File: src/rtl/rv32i_fetch.sv
// rv32i_fetch: instruction fetch stage.
// Owns the PC, issues in-order word requests under a credit limit, tags each response with its
// PC and buffers it for decode. A branch redirect flushes buffered entries and discards
// responses that are still in flight.
module rv32i_fetch #(
    parameter logic [31:0] RESET_PC = 32'h0000_0000,
    parameter int unsigned DEPTH    = 2
) (
    input  logic        clk,
    input  logic        reset,
    input  logic        branch_taken,
    input  logic [31:0] branch_target,
    input  logic        fetch_stall,
    output logic        imem_req,
    output logic [31:0] imem_addr,
    input  logic        imem_gnt,
    input  logic        imem_rvalid,
    input  logic [31:0] imem_rdata,
    output logic        if_valid,
    output logic [31:0] if_pc,
    output logic [31:0] if_instr
);

    localparam int unsigned AW = (DEPTH > 1) ? $clog2(DEPTH) : 1;
    localparam int unsigned CW = AW + 1;
    localparam int unsigned SW = CW + 1;

    logic [31:0]   pc_q, pc_d;
    logic [CW-1:0] outstanding_q, outstanding_d;
    logic [CW-1:0] discard_q, discard_d;
    logic [CW-1:0] count_q, count_d;
    logic [AW-1:0] wr_ptr_q, wr_ptr_d, rd_ptr_q, rd_ptr_d;
    logic [AW-1:0] tag_wr_ptr_q, tag_wr_ptr_d, tag_rd_ptr_q, tag_rd_ptr_d;

    logic [31:0] tag_q        [DEPTH];
    logic [31:0] fifo_pc_q    [DEPTH];
    logic [31:0] fifo_instr_q [DEPTH];

    logic [SW-1:0] in_use;
    logic          xfer;
    logic          keep;
    logic          pop;

    // Every buffered entry and every in-flight request (including ones to be discarded)
    // holds a credit, so a response can never find the buffer full.
    assign in_use    = SW'(outstanding_q) + SW'(count_q);
    assign imem_req  = !reset && !branch_taken && (in_use < SW'(DEPTH));
    assign imem_addr = pc_q;
    assign xfer      = imem_req && imem_gnt;
    assign keep      = imem_rvalid && (discard_q == '0);
    assign pop       = (count_q != '0) && !fetch_stall;

    assign if_valid = (count_q != '0);
    assign if_pc    = fifo_pc_q[rd_ptr_q];
    assign if_instr = fifo_instr_q[rd_ptr_q];

    // Next-state for PC, credit counters and queue pointers; redirect overrides all.
    always_comb begin
        pc_d          = pc_q;
        outstanding_d = outstanding_q + CW'(xfer) - CW'(imem_rvalid);
        discard_d     = discard_q;
        count_d       = count_q + CW'(keep) - CW'(pop);
        wr_ptr_d      = wr_ptr_q;
        rd_ptr_d      = rd_ptr_q;
        tag_wr_ptr_d  = tag_wr_ptr_q;
        tag_rd_ptr_d  = tag_rd_ptr_q;

        if (xfer) begin
            pc_d         = pc_q + 32'd4;
            tag_wr_ptr_d = tag_wr_ptr_q + AW'(1);
        end
        if (imem_rvalid && (discard_q != '0)) begin
            discard_d = discard_q - CW'(1);
        end
        if (keep) begin
            tag_rd_ptr_d = tag_rd_ptr_q + AW'(1);
            wr_ptr_d     = wr_ptr_q + AW'(1);
        end
        if (pop) begin
            rd_ptr_d = rd_ptr_q + AW'(1);
        end

        if (branch_taken) begin
            pc_d         = {branch_target[31:2], 2'b00};
            count_d      = '0;
            wr_ptr_d     = '0;
            rd_ptr_d     = '0;
            tag_wr_ptr_d = '0;
            tag_rd_ptr_d = '0;
            // Everything still in flight after this cycle belongs to the wrong path.
            discard_d    = outstanding_d;
        end
    end

    // Control state registers.
    always_ff @(posedge clk or posedge reset) begin
        if (reset) begin
            pc_q          <= RESET_PC;
            outstanding_q <= '0;
            discard_q     <= '0;
            count_q       <= '0;
            wr_ptr_q      <= '0;
            rd_ptr_q      <= '0;
            tag_wr_ptr_q  <= '0;
            tag_rd_ptr_q  <= '0;
        end else begin
            pc_q          <= pc_d;
            outstanding_q <= outstanding_d;
            discard_q     <= discard_d;
            count_q       <= count_d;
            wr_ptr_q      <= wr_ptr_d;
            rd_ptr_q      <= rd_ptr_d;
            tag_wr_ptr_q  <= tag_wr_ptr_d;
            tag_rd_ptr_q  <= tag_rd_ptr_d;
        end
    end

    // PC-tag queue and instruction buffer storage.
    always_ff @(posedge clk or posedge reset) begin
        if (reset) begin
            for (int i = 0; i < DEPTH; i++) begin
                tag_q[i]        <= '0;
                fifo_pc_q[i]    <= '0;
                fifo_instr_q[i] <= '0;
            end
        end else begin
            if (xfer) begin
                tag_q[tag_wr_ptr_q] <= pc_q;
            end
            if (keep) begin
                fifo_pc_q[wr_ptr_q]    <= tag_q[tag_rd_ptr_q];
                fifo_instr_q[wr_ptr_q] <= imem_rdata;
            end
        end
    end

`ifndef SYNTHESIS
    // A response with nothing outstanding means the memory broke the protocol.
    rvalid_without_request: assert property (
        @(posedge clk) disable iff (reset) !(imem_rvalid && (outstanding_q == '0))
    ) else $error("rv32i_fetch: imem_rvalid with no outstanding request");
`endif

endmodule

File: config.mk
export PLATFORM = ihp-sg13g2
export DESIGN_NAME = rv32i_fetch
export DESIGN_NICKNAME = d
export VERILOG_FILES = /design/src/rtl/rv32i_fetch.sv
export SDC_FILE = /design/constraint.sdc
export NUM_CORES = 1
export LEC_CHECK = 0
export ABC_AREA = 1
export BUFFER_PORTS_ARGS = -buffer_cell sg13g2_buf_1
export CAP_MARGIN = 20
export CORE_MARGIN = 24
export CORE_UTILIZATION = 49
export DETAILED_ROUTE_END_ITERATION = 10
export GPL_TIMING_DRIVEN = 0
export PLACE_DENSITY = 0.72
export SETUP_SLACK_MARGIN = 0.15
export SYNTH_ARGS = -nofsm -noshare
export SYNTH_HDL_FRONTEND = slang
export SYNTH_SLANG_ARGS = --single-unit
export TNS_END_PERCENT = 1
File: constraint.sdc
create_clock -name clk -period 9.5 [get_ports clk]
set_input_delay 0.475 -clock clk [delete_from_list [all_inputs] [get_ports clk]]
set_output_delay 0.475 -clock clk [all_outputs]
set_load 0.01 [all_outputs]
**After elaboration in Yosys (flattened, before gate mapping)**

Index checks and enable logic that the tools add are counted.
Widths: inputs -> output; s select.

- Mux-type cells: 29
- Add/subtract/negate cells: 11
- Reduce and logical (&&, ||, !) cells: 18
- Bitwise logic cells: 4
- Magnitude comparators: 7

Operators by type and width:

| cell | count |
|---|---|
| $mux 32 | 13 |
| $bwmux 64 | 3 |
| $demux 32 s1 | 2 |
| $add 32x3->32 const B | 1 |
| $reduce_bool 2->1 | 6 |
| $ge 2x2->1 const B | 4 |
| $logic_and 1x1->1 | 8 |
| $mux 1 | 8 |
| $not 1->2 | 4 |
| $mux 2 | 3 |
| $add 1x1->1 const B | 4 |
| $add 2x1->2 | 2 |
| $lt 2x1->1 const B | 2 |
| $sub 2x1->2 | 2 |
| $add 2x2->3 | 1 |
| $logic_not 1->1 | 3 |
| $lt 3x2->1 const B | 1 |
| $logic_not 2->1 | 1 |
| $sub 2x1->2 const B | 1 |

- Logic and storage cells: 83
- Input bits: 70
- Bits in registers: 234
- Output and inout port bits: 98

**Depth between registers and ports, before layout**

Gate-level depths: netlist (run 1).

- Depth in word-level cells: 7
- Depth in mapped cells: 18

**Least setup slack after synthesis (run 1)**

OpenSTA, ideal clock, no wires.

- Path kind: in2reg
- From: in reset
- To: reg discard_q[1]
- Data required time: 9,373 ps
- Cell stages on the path: 10
- Path slack: 4,353 ps
- Buffers on the path: 1
- Arrival: 5,020 ps
- Cell sequence: inv_1 nand4_1 a21oi_1 nand2_1 buf_1 xnor2_1 nor2b_1 xnor2_1 o21ai_1 o21ai_1

- Word-level cells in the longest chain between the ends: 7

Ends and longest elaborated chain:

| element | RTL line | source |
|---|---|---|
| from (decl) | 10 | `input logic reset,` |
| $logic_not 1->1 (no line) | n/a |  |
| $logic_and 1x1->1 (2 in series) | 47 | `assign imem_req = !reset && !branch_taken && (in_use < SW'(DEPTH));` |
| net imem_req | 14 | `output logic imem_req,` |
| $logic_and 1x1->1 | 49 | `assign xfer = imem_req && imem_gnt;` |
| $add 2x1->2 | 60 | `outstanding_d = outstanding_q + CW'(xfer) - CW'(imem_rvalid);` |
| $sub 2x1->2 | 60 |  |
| net outstanding_d[1] | 29 | `logic [CW-1:0] outstanding_q, outstanding_d;` |
| $mux 2 | 83 | `if (branch_taken) begin` |
| to (signal assigned) | 109 | `discard_q <= discard_d;` |
| to (decl) | 30 | `logic [CW-1:0] discard_q, discard_d;` |

The timed path passes the listed nets, and every way through them passes these cells.
A chain may end at the register's enable or synchronous reset.

**Worst setup path in the final report (run 1)**

- From: reg pc_q[2], in the netlist imem_addr[2]
- To: reg pc_q[31], in the netlist imem_addr[31]

- Word-level cells in the longest chain between the ends: 3

Ends and longest elaborated chain:

| element | RTL line | source |
|---|---|---|
| from (decl) | 28 | `logic [31:0] pc_q, pc_d;` |
| from (signal assigned) | 107 | `pc_q <= pc_d;` |
| $add 32x3->32 | 69 | `pc_d = pc_q + 32'd4;` |
| $mux 32 | 68 | `if (xfer) begin` |
| $mux 32 | 83 |  |

No other way between the ends. The select of a mux whose other input is x is not followed.

==> results of run 1 <==
how the worst min path moves through the flow:
stage	from	end	slack, ns	cells past startpoint
2_1_floorplan	tag_q[34]$_DFFE_PP0P_	tag_q[34]$_DFFE_PP0P_	0.27	2
3_3_place_gp	tag_q[34]$_DFFE_PP0P_	tag_q[34]$_DFFE_PP0P_	0.28	2
3_5_place_dp	tag_q[19]$_DFFE_PP0P_	tag_q[19]$_DFFE_PP0P_	0.28	2
4_1_cts	tag_q[19]$_DFFE_PP0P_	tag_q[19]$_DFFE_PP0P_	0.29	2
5_1_grt	tag_q[61]$_DFFE_PP0P_	tag_q[61]$_DFFE_PP0P_	0.30	2
6_report	tag_q[60]$_DFFE_PP0P_	tag_q[60]$_DFFE_PP0P_	0.29	2
routing by layer:
metal / track usage / routed length, um / share of wire
Metal5: 0 / 0 / 0
Metal4: 0 / 940 / 0.024
Metal3: 0.1451 / 18320 / 0.46
Metal2: 0.2165 / 20590 / 0.52
final cells by class:
type                       count  area, um2
buffer                        75      645.9
clock buffer                  33       1388
fill                        1929      14900
inverter                     107      598.8
multi-input combinational    649       6436
sequential                   224      10970
tie                            4      29.03
timing repair buffer         257       1865
cell usage after synthesis:
| master | instances | area, um2 |
|---|---|---|
| dfrbpq_1 | 224 | 10970 |
| tielo | 1 | 7.258 |
| mux2_1 | 92 | 1669 |
| and2_1 | 1 | 9.072 |
| nand2b_1 | 1 | 9.072 |
| nand4_1 | 6 | 65.32 |
| nand3b_1 | 5 | 63.50 |
| buf_1 | 66 | 479.0 |
| a22oi_1 | 26 | 282.1 |
| nor2_1 | 18 | 130.6 |
| nand3_1 | 20 | 181.4 |
| a21oi_1 | 8 | 72.58 |
| inv_2 | 9 | 65.32 |
| nor3_1 | 5 | 45.36 |
| nor3_2 | 5 | 81.65 |
| buf_8 | 4 | 94.35 |
| nand2_1 | 238 | 1727 |
| o21ai_1 | 208 | 1887 |
| nor2b_1 | 4 | 36.29 |
| inv_1 | 98 | 533.4 |
| xnor2_1 | 12 | 174.2 |
| buf_4 | 5 | 72.58 |
worst min-delay path, delay by kind of cell (launching register included):
| family | cells | cell delay, ns |
|---|---|---|
| flip-flops | 1 | 0.17 |
| AO/OA/AOI/OAI | 1 | 0.04 |
| AND/OR/NAND/NOR | 1 | 0.04 |
cells in the final DEF, fill, tap and decap left out, types with 6 or more instances in the layout:
cell type and instances:
nand2_1 238, inv_1 98, buf_8 9, buf_1 323, nand3_1 20, nor2_1 18
nand4_1 6, mux2_1 92, a21oi_1 8, buf_16 28, xnor2_1 12, inv_2 9
dfrbpq_1 224, o21ai_1 208, a22oi_1 26
sequential cells by signal, summed over array words and instances (netlist names):
register,count
imem_addr,30
tag_wr_ptr_q,1
tag_q,60
outstanding_q,2
fifo_instr_q,64
count_q,2
rd_ptr_q,1
wr_ptr_q,1
tag_rd_ptr_q,1
fifo_pc_q,60
discard_q,2
logic make-up (layout without fill, tap and decap cells):
kind of cell,count (synthesis),in the layout
simple gates,303,303
other cells,1,4
mux,92,92
xor+xnor,12,12
compound gates,242,242
buf+inv,182,472
flops,224,224
through the flow:
| step | utilization | area [um2] | instances | total power, uW | setup slack [ns] |
|---|---|---|---|---|---|
| after floorplan | - | 18680 | 1059 | 2315 | 4.353 |
| after global placement | 0.5388 | 19840 | 1219 | 2541 | 2.795 |
| after detailed placement | 0.5579 | 20550 | 1316 | 2567 | 6.819 |
| after CTS | 0.5956 | 21940 | 1349 | 3294 | 6.795 |
| after global routing | 0.5956 | 21940 | 1349 | 3423 | 6.534 |
| final | 0.5956 | 21940 | 1349 | 3275 | 6.783 |
power breakdown:
part	switching [uW]	internal, uW
combinational	386	287
sequential	99.1	1780
clock	261	464
==> flow_metrics.py, run 1 <==
metrics = {
    "clock_network": {
        "ctsResizeCount": 0,
        "insertion_delay_ns": 0.30,
        "cts.htree.levels": 2,
        "cts_post_setup_buffers_inserted": 0,
        "cts_buffers": 33,
        "cts_hold_repair.buffers": 0,
        "clk_path_buf_depth": 3,
        "cts_tree": "done",
        "ctsRootBufferMaster": "buf_8",
        "path_clk_slew_ns": 0.03,
        "cts.sinks": 224,
    },
    "detailed_routing": {
        "drt-total-wl_um": 39850,
        "viasPerCell": 5.938,
        "drc": 0,
        "ant_nets": 0,
        "wl_per_cell_um": 29.54,
        "num_vias": 8010,
        "detail_route.iter0.violations": 353,
        "first_pass_iters": 4,
    },
    "worst_setup_path": {
        "cp.required_ns": 9.68,
        "path_depth": 18,
        "regToRegSetupSlack_ns": 6.78,
        "crit_end": "imem_addr[31]$_DFFE_PP0P_",
        "worst_path_most_repeated_cell": "nor3_2",
        "cp_slowest_stage_delay_ns": 0.24,
        "setup.worst_path.start": "imem_addr[2]$_DFFE_PP0P_",
        "r2r-start": "imem_addr[2]$_DFFE_PP0P_",
        "critPathKind": "reg2reg",
        "worstPathArrival_ns": 2.89,
        "crit_path_start_kind": "register",
        "cp-end-kind": "register",
        "worst_path_dominant_cell_family": "simple AND/OR/NAND/NOR gates",
        "critical_path_peak_fanout": 7,
        "cp_slowest_cell": "dfrbpq_1",
        "reg2reg_to": "imem_addr[31]$_DFFE_PP0P_",
        "crit_chain": "nand3_1, nor3_2, nand4_1, buf_4, nor3_2, nand4_1, buf_4, nor3_2, nand4_1, buf_4, nor3_2, nand4_1, buf_4, nor3_2, nand3_1, nand2_1, nand3_1, nand2_1",
        "worstRegToRegCells": 18,
        "cp_num_buf_inv": 4,
    },
    "synthesis": {
        "synth_compound_area_frac": 0.1201,
        "synth_area_per_cell_um2": 17.67,
        "synth_comb_area_leader": "simple AND/OR/NAND/NOR gates",
        "synth-simple-area-share": 0.1259,
        "synth_warnings": 1,
        "postSynthCellCount": 1056,
        "ys_seq_elements": 224,
        "yosysUniqueCellTypes": 22,
        "syn_area_um2": 18660,
        "synth-xor-area-share": 0.009334,
        "synth_mux_area_frac": 0.08946,
        "synth_seq_area_share": 0.5881,
    },
    "floorplanning": {
        "die_w_um": 243.2,
        "die-area_um2": 59120,
        "initial_core_util": 0.5067,
        "core_area_um2": 36830,
        "ios": 168,
        "die_h_um": 243.2,
        "row_count": 50,
        "taps": 0,
    },
    "global_route": {
        "grt_overflow": 0,
        "antenna_found_initial": 0,
        "grt_pass1_wl_um": 60870,
        "grt_max_degree": 9,
        "track_usage": 0.08859,
        "grt_pass1_vias": 8710,
    },
    "sta": {
        "fin_crit_sh": 0.2860,
        "hold_ws_ns": 0.2863,
        "tightest_slew_ns": 0.2546,
        "fmax_ghz": 0.3681,
        "drv_fanout": 0,
        "rsz0062_at_grt": "no",
        "setup_viol": 0,
        "hold_violations": 0,
        "slew_headroom": 0.8985,
        "slew_viol_final": 0,
        "finClkSkew_ns": 0.01066,
        "fin_setup_tns_ns": 0,
        "min_period_ns": 2.717,
    },
    "placed_design": {
        "globalplace.congestion": 0.5412,
        "portBuffers": 160,
        "hpwlAfterDp_um": 30990,
    },
    "worst_hold_path": {
        "min_path_type": "reg2reg",
    },
    "pwr": {
        "vdd_drop_max_mv": 2.803,
        "power.density_nw_per_um2": 149.3,
        "p_leak_uw": 1.057,
    },
    "final_layout": {
        "synthToLayoutAreaGrowth_pct": 17.55,
        "layout.nets": 1421,
        "drive_above_1_share": 0.04151,
        "diodes": 0,
    },
    "flow_run": {
        "cap_violations": 0,
    },
    "status": {
        "outcome": "finished, final reports clean",
    },
}
Note: power is estimated with default switching activity, not from simulation.
==> run 2, diff against run 1 <==
--- a/config.mk
+++ b/config.mk
@@ -12,7 +12,7 @@
 export CORE_UTILIZATION = 49
 export DETAILED_ROUTE_END_ITERATION = 10
 export GPL_TIMING_DRIVEN = 0
-export PLACE_DENSITY = 0.72
+export PLACE_DENSITY = 0.75
 export SETUP_SLACK_MARGIN = 0.15
 export SYNTH_ARGS = -nofsm -noshare
 export SYNTH_HDL_FRONTEND = slang
==> constraint.sdc (replaced) <==
create_clock -name clk -period 2.3 [get_ports clk]
set_input_delay 0.115 -clock clk [delete_from_list [all_inputs] [get_ports clk]]
set_output_delay 0.115 -clock clk [all_outputs]
set_load 0.01 [all_outputs]
==> flow_metrics.py, run 2 (synthesis gave the netlist of run 1 again) <==
metrics = {
    "sta": {
        "finClkSkew_ns": 0.006211,
        "tightest_slew_ns": 0.2921,
        "hold_ws_ns": 0.02287,
        "fin_ws_ns": -0.3229,
        "fin_setup_tns_ns": -0.9419,
        "slew_viol_final": 0,
        "hold_violations": 0,
        "rsz0062_at_grt": "yes",
        "setup_viol": 5,
        "drv_fanout": 0,
        "fmax_ghz": 0.3813,
        "fin_crit_sh": 1.140,
        "min_period_ns": 2.623,
        "slew_headroom": 0.8835,
    },
    "placed_design": {
        "hpwlAfterDp_um": 31300,
        "globalplace.congestion": 0.5421,
        "placed_cell_area_um2": 20550,
        "portBuffers": 160,
    },
    "worst_setup_path": {
        "cp_slowest_cell": "dfrbpq_2",
        "crit_path_start_kind": "register",
        "critical_path_peak_fanout": 3,
        "worst_path_most_repeated_cell": "buf_1",
        "cp-end-kind": "register",
        "critPathKind": "reg2reg",
        "cp_slowest_stage_delay_ns": 0.19,
        "worstPathArrival_ns": 2.80,
        "cp.required_ns": 2.48,
    },
    "final_layout": {
        "final_cell_mix": "355 x buf_1, 238 x nand2_1, 221 x dfrbpq_1",
        "diodes": 0,
        "reg_top3": "fifo_instr_q (64), fifo_pc_q (60), tag_q (60)",
        "final_common_cell": "buf_1",
        "multi_input_area_um2": 6443,
        "layout.nets": 1498,
        "fillers": 1807,
        "finish.instance_area_um2": 22890,
        "largest-register": "fifo_instr_q",
        "drive_above_1_share": 0.04839,
        "synthToLayoutAreaGrowth_pct": 22.63,
        "largest_register_ffs": 64,
        "seqCellArea_um2": 10980,
        "final_util": 0.6213,
    },
    "detailed_routing": {
        "drc": 0,
        "viasPerCell": 5.977,
        "first_pass_iters": 5,
        "ant_nets": 0,
        "metal2_length_um": 21480,
        "num_vias": 8523,
        "detail_route.iter0.violations": 517,
        "wl_per_cell_um": 28.89,
        "drt-total-wl_um": 41200,
        "detailroute.wirelength.metal3_um": 18730,
        "wl_metal4_um": 984,
    },
    "global_route": {
        "track_usage": 0.09132,
        "grt_max_degree": 9,
        "grt_overflow": 0,
        "grt_pass1_wl_um": 62550,
        "antenna_found_initial": 0,
        "grt_pass1_vias": 8864,
    },
    "clock_network": {
        "cts_tree": "done",
        "cts_buffers": 33,
        "cts.htree.levels": 2,
        "ctsRootBufferMaster": "buf_8",
        "insertion_delay_ns": 0.31,
        "cts.sinks": 224,
        "clk_path_buf_depth": 3,
        "path_clk_slew_ns": 0.03,
    },
    "pwr": {
        "finalPower_uw": 13630,
        "switching_share": 0.2299,
        "p_sw_uw": 3133,
        "pwr-share-clk": 0.220,
        "p_leak_uw": 1.029,
        "internal_power_uw": 10490,
        "p_seq_frac": 0.568,
        "comb_power_share": 0.211,
        "power.density_nw_per_um2": 595.5,
        "vdd_drop_max_mv": 10.39,
    },
    "floorplanning": {
        "ios": 168,
        "die-area_um2": 59120,
        "core_area_um2": 36830,
        "initial_core_util": 0.5067,
        "die_h_um": 243.2,
        "taps": 0,
        "die_w_um": 243.2,
        "row_count": 50,
    },
    "flow_run": {
        "cap_violations": 0,
    },
    "status": {
        "outcome": "complete, but fails checks",
        "failed_checks": "negative setup slack",
    },
    "worst_hold_path": {
        "min_path_type": "in2reg",
    },
}
## run 2: changes by cell type in the layout (fill, tap and decap cells not counted), sizes merged
cell / delta
buf: +39
dlygate4sd3: +38
## run 2: stage by stage
stage	setup WS, ns	cells
final	-0.3229	1426
after global routing	-0.4628	1426
after CTS	0.004417	1421
after detailed placement	-0.3372	1315
after global placement	-0.4560	1219
after floorplan	0.06901	1059
## run 2: layout make-up
type                       count  area share
buffer                        75     0.02822
clock buffer                  33     0.06065
inverter                     107     0.02640
multi-input combinational    649      0.2815
sequential                   224      0.4797
tie                            4    0.001269
timing repair buffer         334      0.1222
## run 2: power by group through the flow
| stage | Sequential, uW | Combinational, uW | Clock (uW) |
|---|---|---|---|
| 2_1_floorplan | 7690 | 1800 | 0 |
| 3_3_place_gp | 7750 | 2640 | 0 |
| 3_5_place_dp | 7790 | 2820 | 0 |
| 4_1_cts | 7740 | 2910 | 3020 |
| 5_1_grt | 7840 | 3240 | 3150 |
| 6_report | 7740 | 2880 | 3000 |
## run 2: path summary, 6_finish.rpt
| kind | from | to | slack (ns) | depth (start not counted) |
|---|---|---|---|---|
| worst max-delay path | imem_addr[2]$_DFFE_PP0P_ | imem_addr[6]$_DFFE_PP0P_ | -0.32 | 33 |
| worst min-delay path | branch_target[19] | imem_addr[19]$_DFFE_PP0P_ | 0.02 | 3 |
| worst max register to register | imem_addr[2]$_DFFE_PP0P_ | imem_addr[6]$_DFFE_PP0P_ | -0.32 | 33 |
| worst min register to register | tag_q[63]$_DFFE_PP0P_ | tag_q[63]$_DFFE_PP0P_ | 0.29 | 2 |
| max in group asynchronous | reset | fifo_instr_q[6]$_DFFE_PP0P_ | 1.31 | 6 |
| min in group asynchronous | reset | tag_rd_ptr_q$_DFFE_PP0P_ | 0.34 | 4 |
## run 2: layer usage
layer / part of all wire / vias up / global-route usage
Metal1: - / 4411 / -
Metal4: 0.024 / 2 / 0.00007368
Metal2: 0.52 / 3913 / 0.2255
Metal3: 0.45 / 197 / 0.1476
Metal5: 0.00012 / - / 0
## run 2: critical path: cells and delay by family, from the launching register on
| family | cells | cell delay, ns |
|---|---|---|
| AO/OA/AOI/OAI | 1 | 0.07 |
| XOR/XNOR | 1 | 0.10 |
| flip-flops | 1 | 0.19 |
| AND/OR/NAND/NOR | 2 | 0.18 |
| buffers and inverters | 29 | 1.97 |
## run 2: repair_timing
action / CTS / global route
endpoints found under the setup margin: 11 / 42
endpoints found under the hold margin: 47 / 4
setup buffers: 38 / 2
pin swaps: 7 / 4
hold buffers: 35 / 3
resized for setup: 5 / 6
==> run 3, diff against run 2 <==
--- a/config.mk
+++ b/config.mk
@@ -11,7 +11,6 @@
 export CORE_MARGIN = 24
 export CORE_UTILIZATION = 49
 export DETAILED_ROUTE_END_ITERATION = 10
-export GPL_TIMING_DRIVEN = 0
 export PLACE_DENSITY = 0.75
 export SETUP_SLACK_MARGIN = 0.15
 export SYNTH_ARGS = -nofsm -noshare
==> flow_metrics.py, run 3 (synthesis gave the netlist of run 1 again) <==
metrics = {
    "pwr": {
        "p_seq_frac": 0.574,
        "vdd_drop_max_mv": 12.88,
        "internal_power_uw": 10480,
        "switching_share": 0.2249,
        "comb_power_share": 0.205,
        "p_sw_uw": 3042,
        "p_leak_uw": 1.037,
        "pwr-share-clk": 0.221,
        "finalPower_uw": 13530,
        "power.density_nw_per_um2": 589.7,
    },
    "floorplanning": {
        "core_area_um2": 36830,
        "ios": 168,
        "die_w_um": 243.2,
        "die_h_um": 243.2,
        "die-area_um2": 59120,
        "row_count": 50,
        "taps": 0,
        "initial_core_util": 0.5067,
    },
    "global_route": {
        "grt_max_degree": 9,
        "grt_pass1_wl_um": 56790,
        "track_usage": 0.08104,
        "antenna_found_initial": 0,
        "grt_overflow": 0,
        "grt_pass1_vias": 8622,
    },
    "worst_setup_path": {
        "worst_path_most_repeated_cell": "buf_1",
        "worstPathArrival_ns": 2.74,
        "critPathKind": "reg2reg",
        "cp-end-kind": "register",
        "cp_slowest_cell": "dfrbpq_2",
        "crit_path_start_kind": "register",
        "cp.required_ns": 2.46,
        "critical_path_peak_fanout": 3,
        "cp_slowest_stage_delay_ns": 0.18,
        "regToRegSetupSlack_ns": -0.28,
    },
    "clock_network": {
        "insertion_delay_ns": 0.30,
        "clk_path_buf_depth": 3,
        "cts.sinks": 224,
        "cts_buffers": 33,
        "cts.htree.levels": 2,
        "cts_tree": "done",
        "path_clk_slew_ns": 0.03,
        "ctsRootBufferMaster": "buf_8",
    },
    "sta": {
        "fmax_ghz": 0.3878,
        "setup_viol": 8,
        "fin_crit_sh": 1.121,
        "finClkSkew_ns": 0.005141,
        "rsz0062_at_grt": "yes",
        "min_period_ns": 2.578,
        "slew_viol_final": 0,
        "slew_headroom": 0.7773,
        "fin_ws_ns": -0.2784,
        "hold_violations": 0,
        "tightest_slew_ns": 0.5585,
        "drv_fanout": 0,
    },
    "detailed_routing": {
        "ant_nets": 0,
        "first_pass_iters": 4,
        "drt-total-wl_um": 37070,
        "wl_per_cell_um": 25.97,
        "drc": 0,
        "num_vias": 8276,
        "detail_route.iter0.violations": 423,
        "viasPerCell": 5.800,
    },
    "placed_design": {
        "globalplace.congestion": 0.5429,
        "portBuffers": 161,
        "post-place-cells": 1283,
        "placed_cell_area_um2": 20330,
        "hpwlAfterDp_um": 26840,
    },
    "final_layout": {
        "diodes": 0,
        "fin_cells": 1427,
        "reg_top3": "fifo_instr_q (64), fifo_pc_q (60), tag_q (60)",
        "final_cell_mix": "342 x buf_1, 233 x nand2_1, 221 x dfrbpq_1",
        "synthToLayoutAreaGrowth_pct": 22.94,
        "largest_register_ffs": 64,
        "drive_above_1_share": 0.06377,
        "final_common_cell": "buf_1",
        "layout.nets": 1499,
        "finish.instance_area_um2": 22940,
        "largest-register": "fifo_instr_q",
        "fillers": 1738,
    },
    "worst_hold_path": {
        "min_path_type": "in2reg",
    },
    "status": {
        "outcome": "complete, but fails checks",
        "failed_checks": "negative setup slack",
    },
    "flow_run": {
        "cap_violations": 0,
    },
}
[run 3: power groups by stage]
| stage | Combinational, uW | Sequential [uW] | Clock [uW] |
|---|---|---|---|
| after floorplan | 1800 | 7690 | 0 |
| after global placement | 2640 | 7770 | 0 |
| after detailed placement | 2700 | 7810 | 0 |
| after CTS | 2780 | 7770 | 3030 |
| after global routing | 3110 | 7870 | 3160 |
| final | 2770 | 7760 | 3000 |
[run 3: worst max-delay path: cells and delay by family (launching register included)]
kind / cells / cell delay, ns
buffers and inverters: 25 / 1.82
and+or+nand+nor: 2 / 0.21
DFF: 1 / 0.18
AOI/OAI and AO/OA: 1 / 0.13
xor gates and xnor gates: 1 / 0.09
[run 3: final cells by class]
type | instances | area (um2) | share of cell area
sequential | 224 | 10980 | 0.4786
timing repair buffer | 410 | 3480 | 0.1517
tie | 4 | 29.03 | 0.001265
multi-input combinational | 649 | 6461 | 0.2816
inverter | 107 | 604.2 | 0.02634
clock buffer | 33 | 1388 | 0.06050
[run 3: per-stage QoR]
| stage | util | setup WS (ns) | hold slack [ns] | TNS (ns) |
|---|---|---|---|---|
| 2_1_floorplan | - | 0.06901 | 0.2144 | 0 |
| 3_3_place_gp | 0.5519 | -0.04744 | 0.2766 | -0.07279 |
| 3_5_place_dp | 0.5519 | -0.1756 | 0.2808 | -0.6500 |
| 4_1_cts | 0.6178 | 0.08672 | 0.0004806 | 0 |
| 5_1_grt | 0.6229 | -0.4174 | 0.002239 | -3.329 |
| 6_report | 0.6229 | -0.2784 | 0.02649 | -1.211 |
[run 3: path summary, 6_finish.rpt]
check                                          endpoint  cells after the start                startpoint
min in group asynchronous  fifo_instr_q[27]$_DFFE_PP0P_                      2                     reset
hold / removal             fifo_instr_q[47]$_DFFE_PP0P_                      3            imem_rdata[15]
setup / recovery               imem_addr[7]$_DFFE_PP0P_                     29  imem_addr[3]$_DFFE_PP0P_
max in group asynchronous     fifo_pc_q[55]$_DFFE_PP0P_                      8                     reset
setup reg to reg               imem_addr[7]$_DFFE_PP0P_                     29  imem_addr[3]$_DFFE_PP0P_
hold reg to reg                   tag_q[39]$_DFFE_PP0P_                      2     tag_q[39]$_DFFE_PP0P_
[run 3: layer usage]
metal | up-vias | global-route usage | routed length [um]
Metal4 | 3 | 0.0008842 | 921
Metal1 | 4407 | - | -
Metal5 | - | 0 | 12
Metal2 | 3723 | 0.1976 | 19170
Metal3 | 143 | 0.1324 | 16960
[run 3: repair_timing]
item                                   4_1_cts  5_1_grt
hold buffers                                32        3
setup endpoints to repair                    7       21
pin swaps                                    9       12
endpoints found under the hold margin       41        3
gates cloned                                 0        0
gates resized for setup                      3       23
setup buffers                               70        6
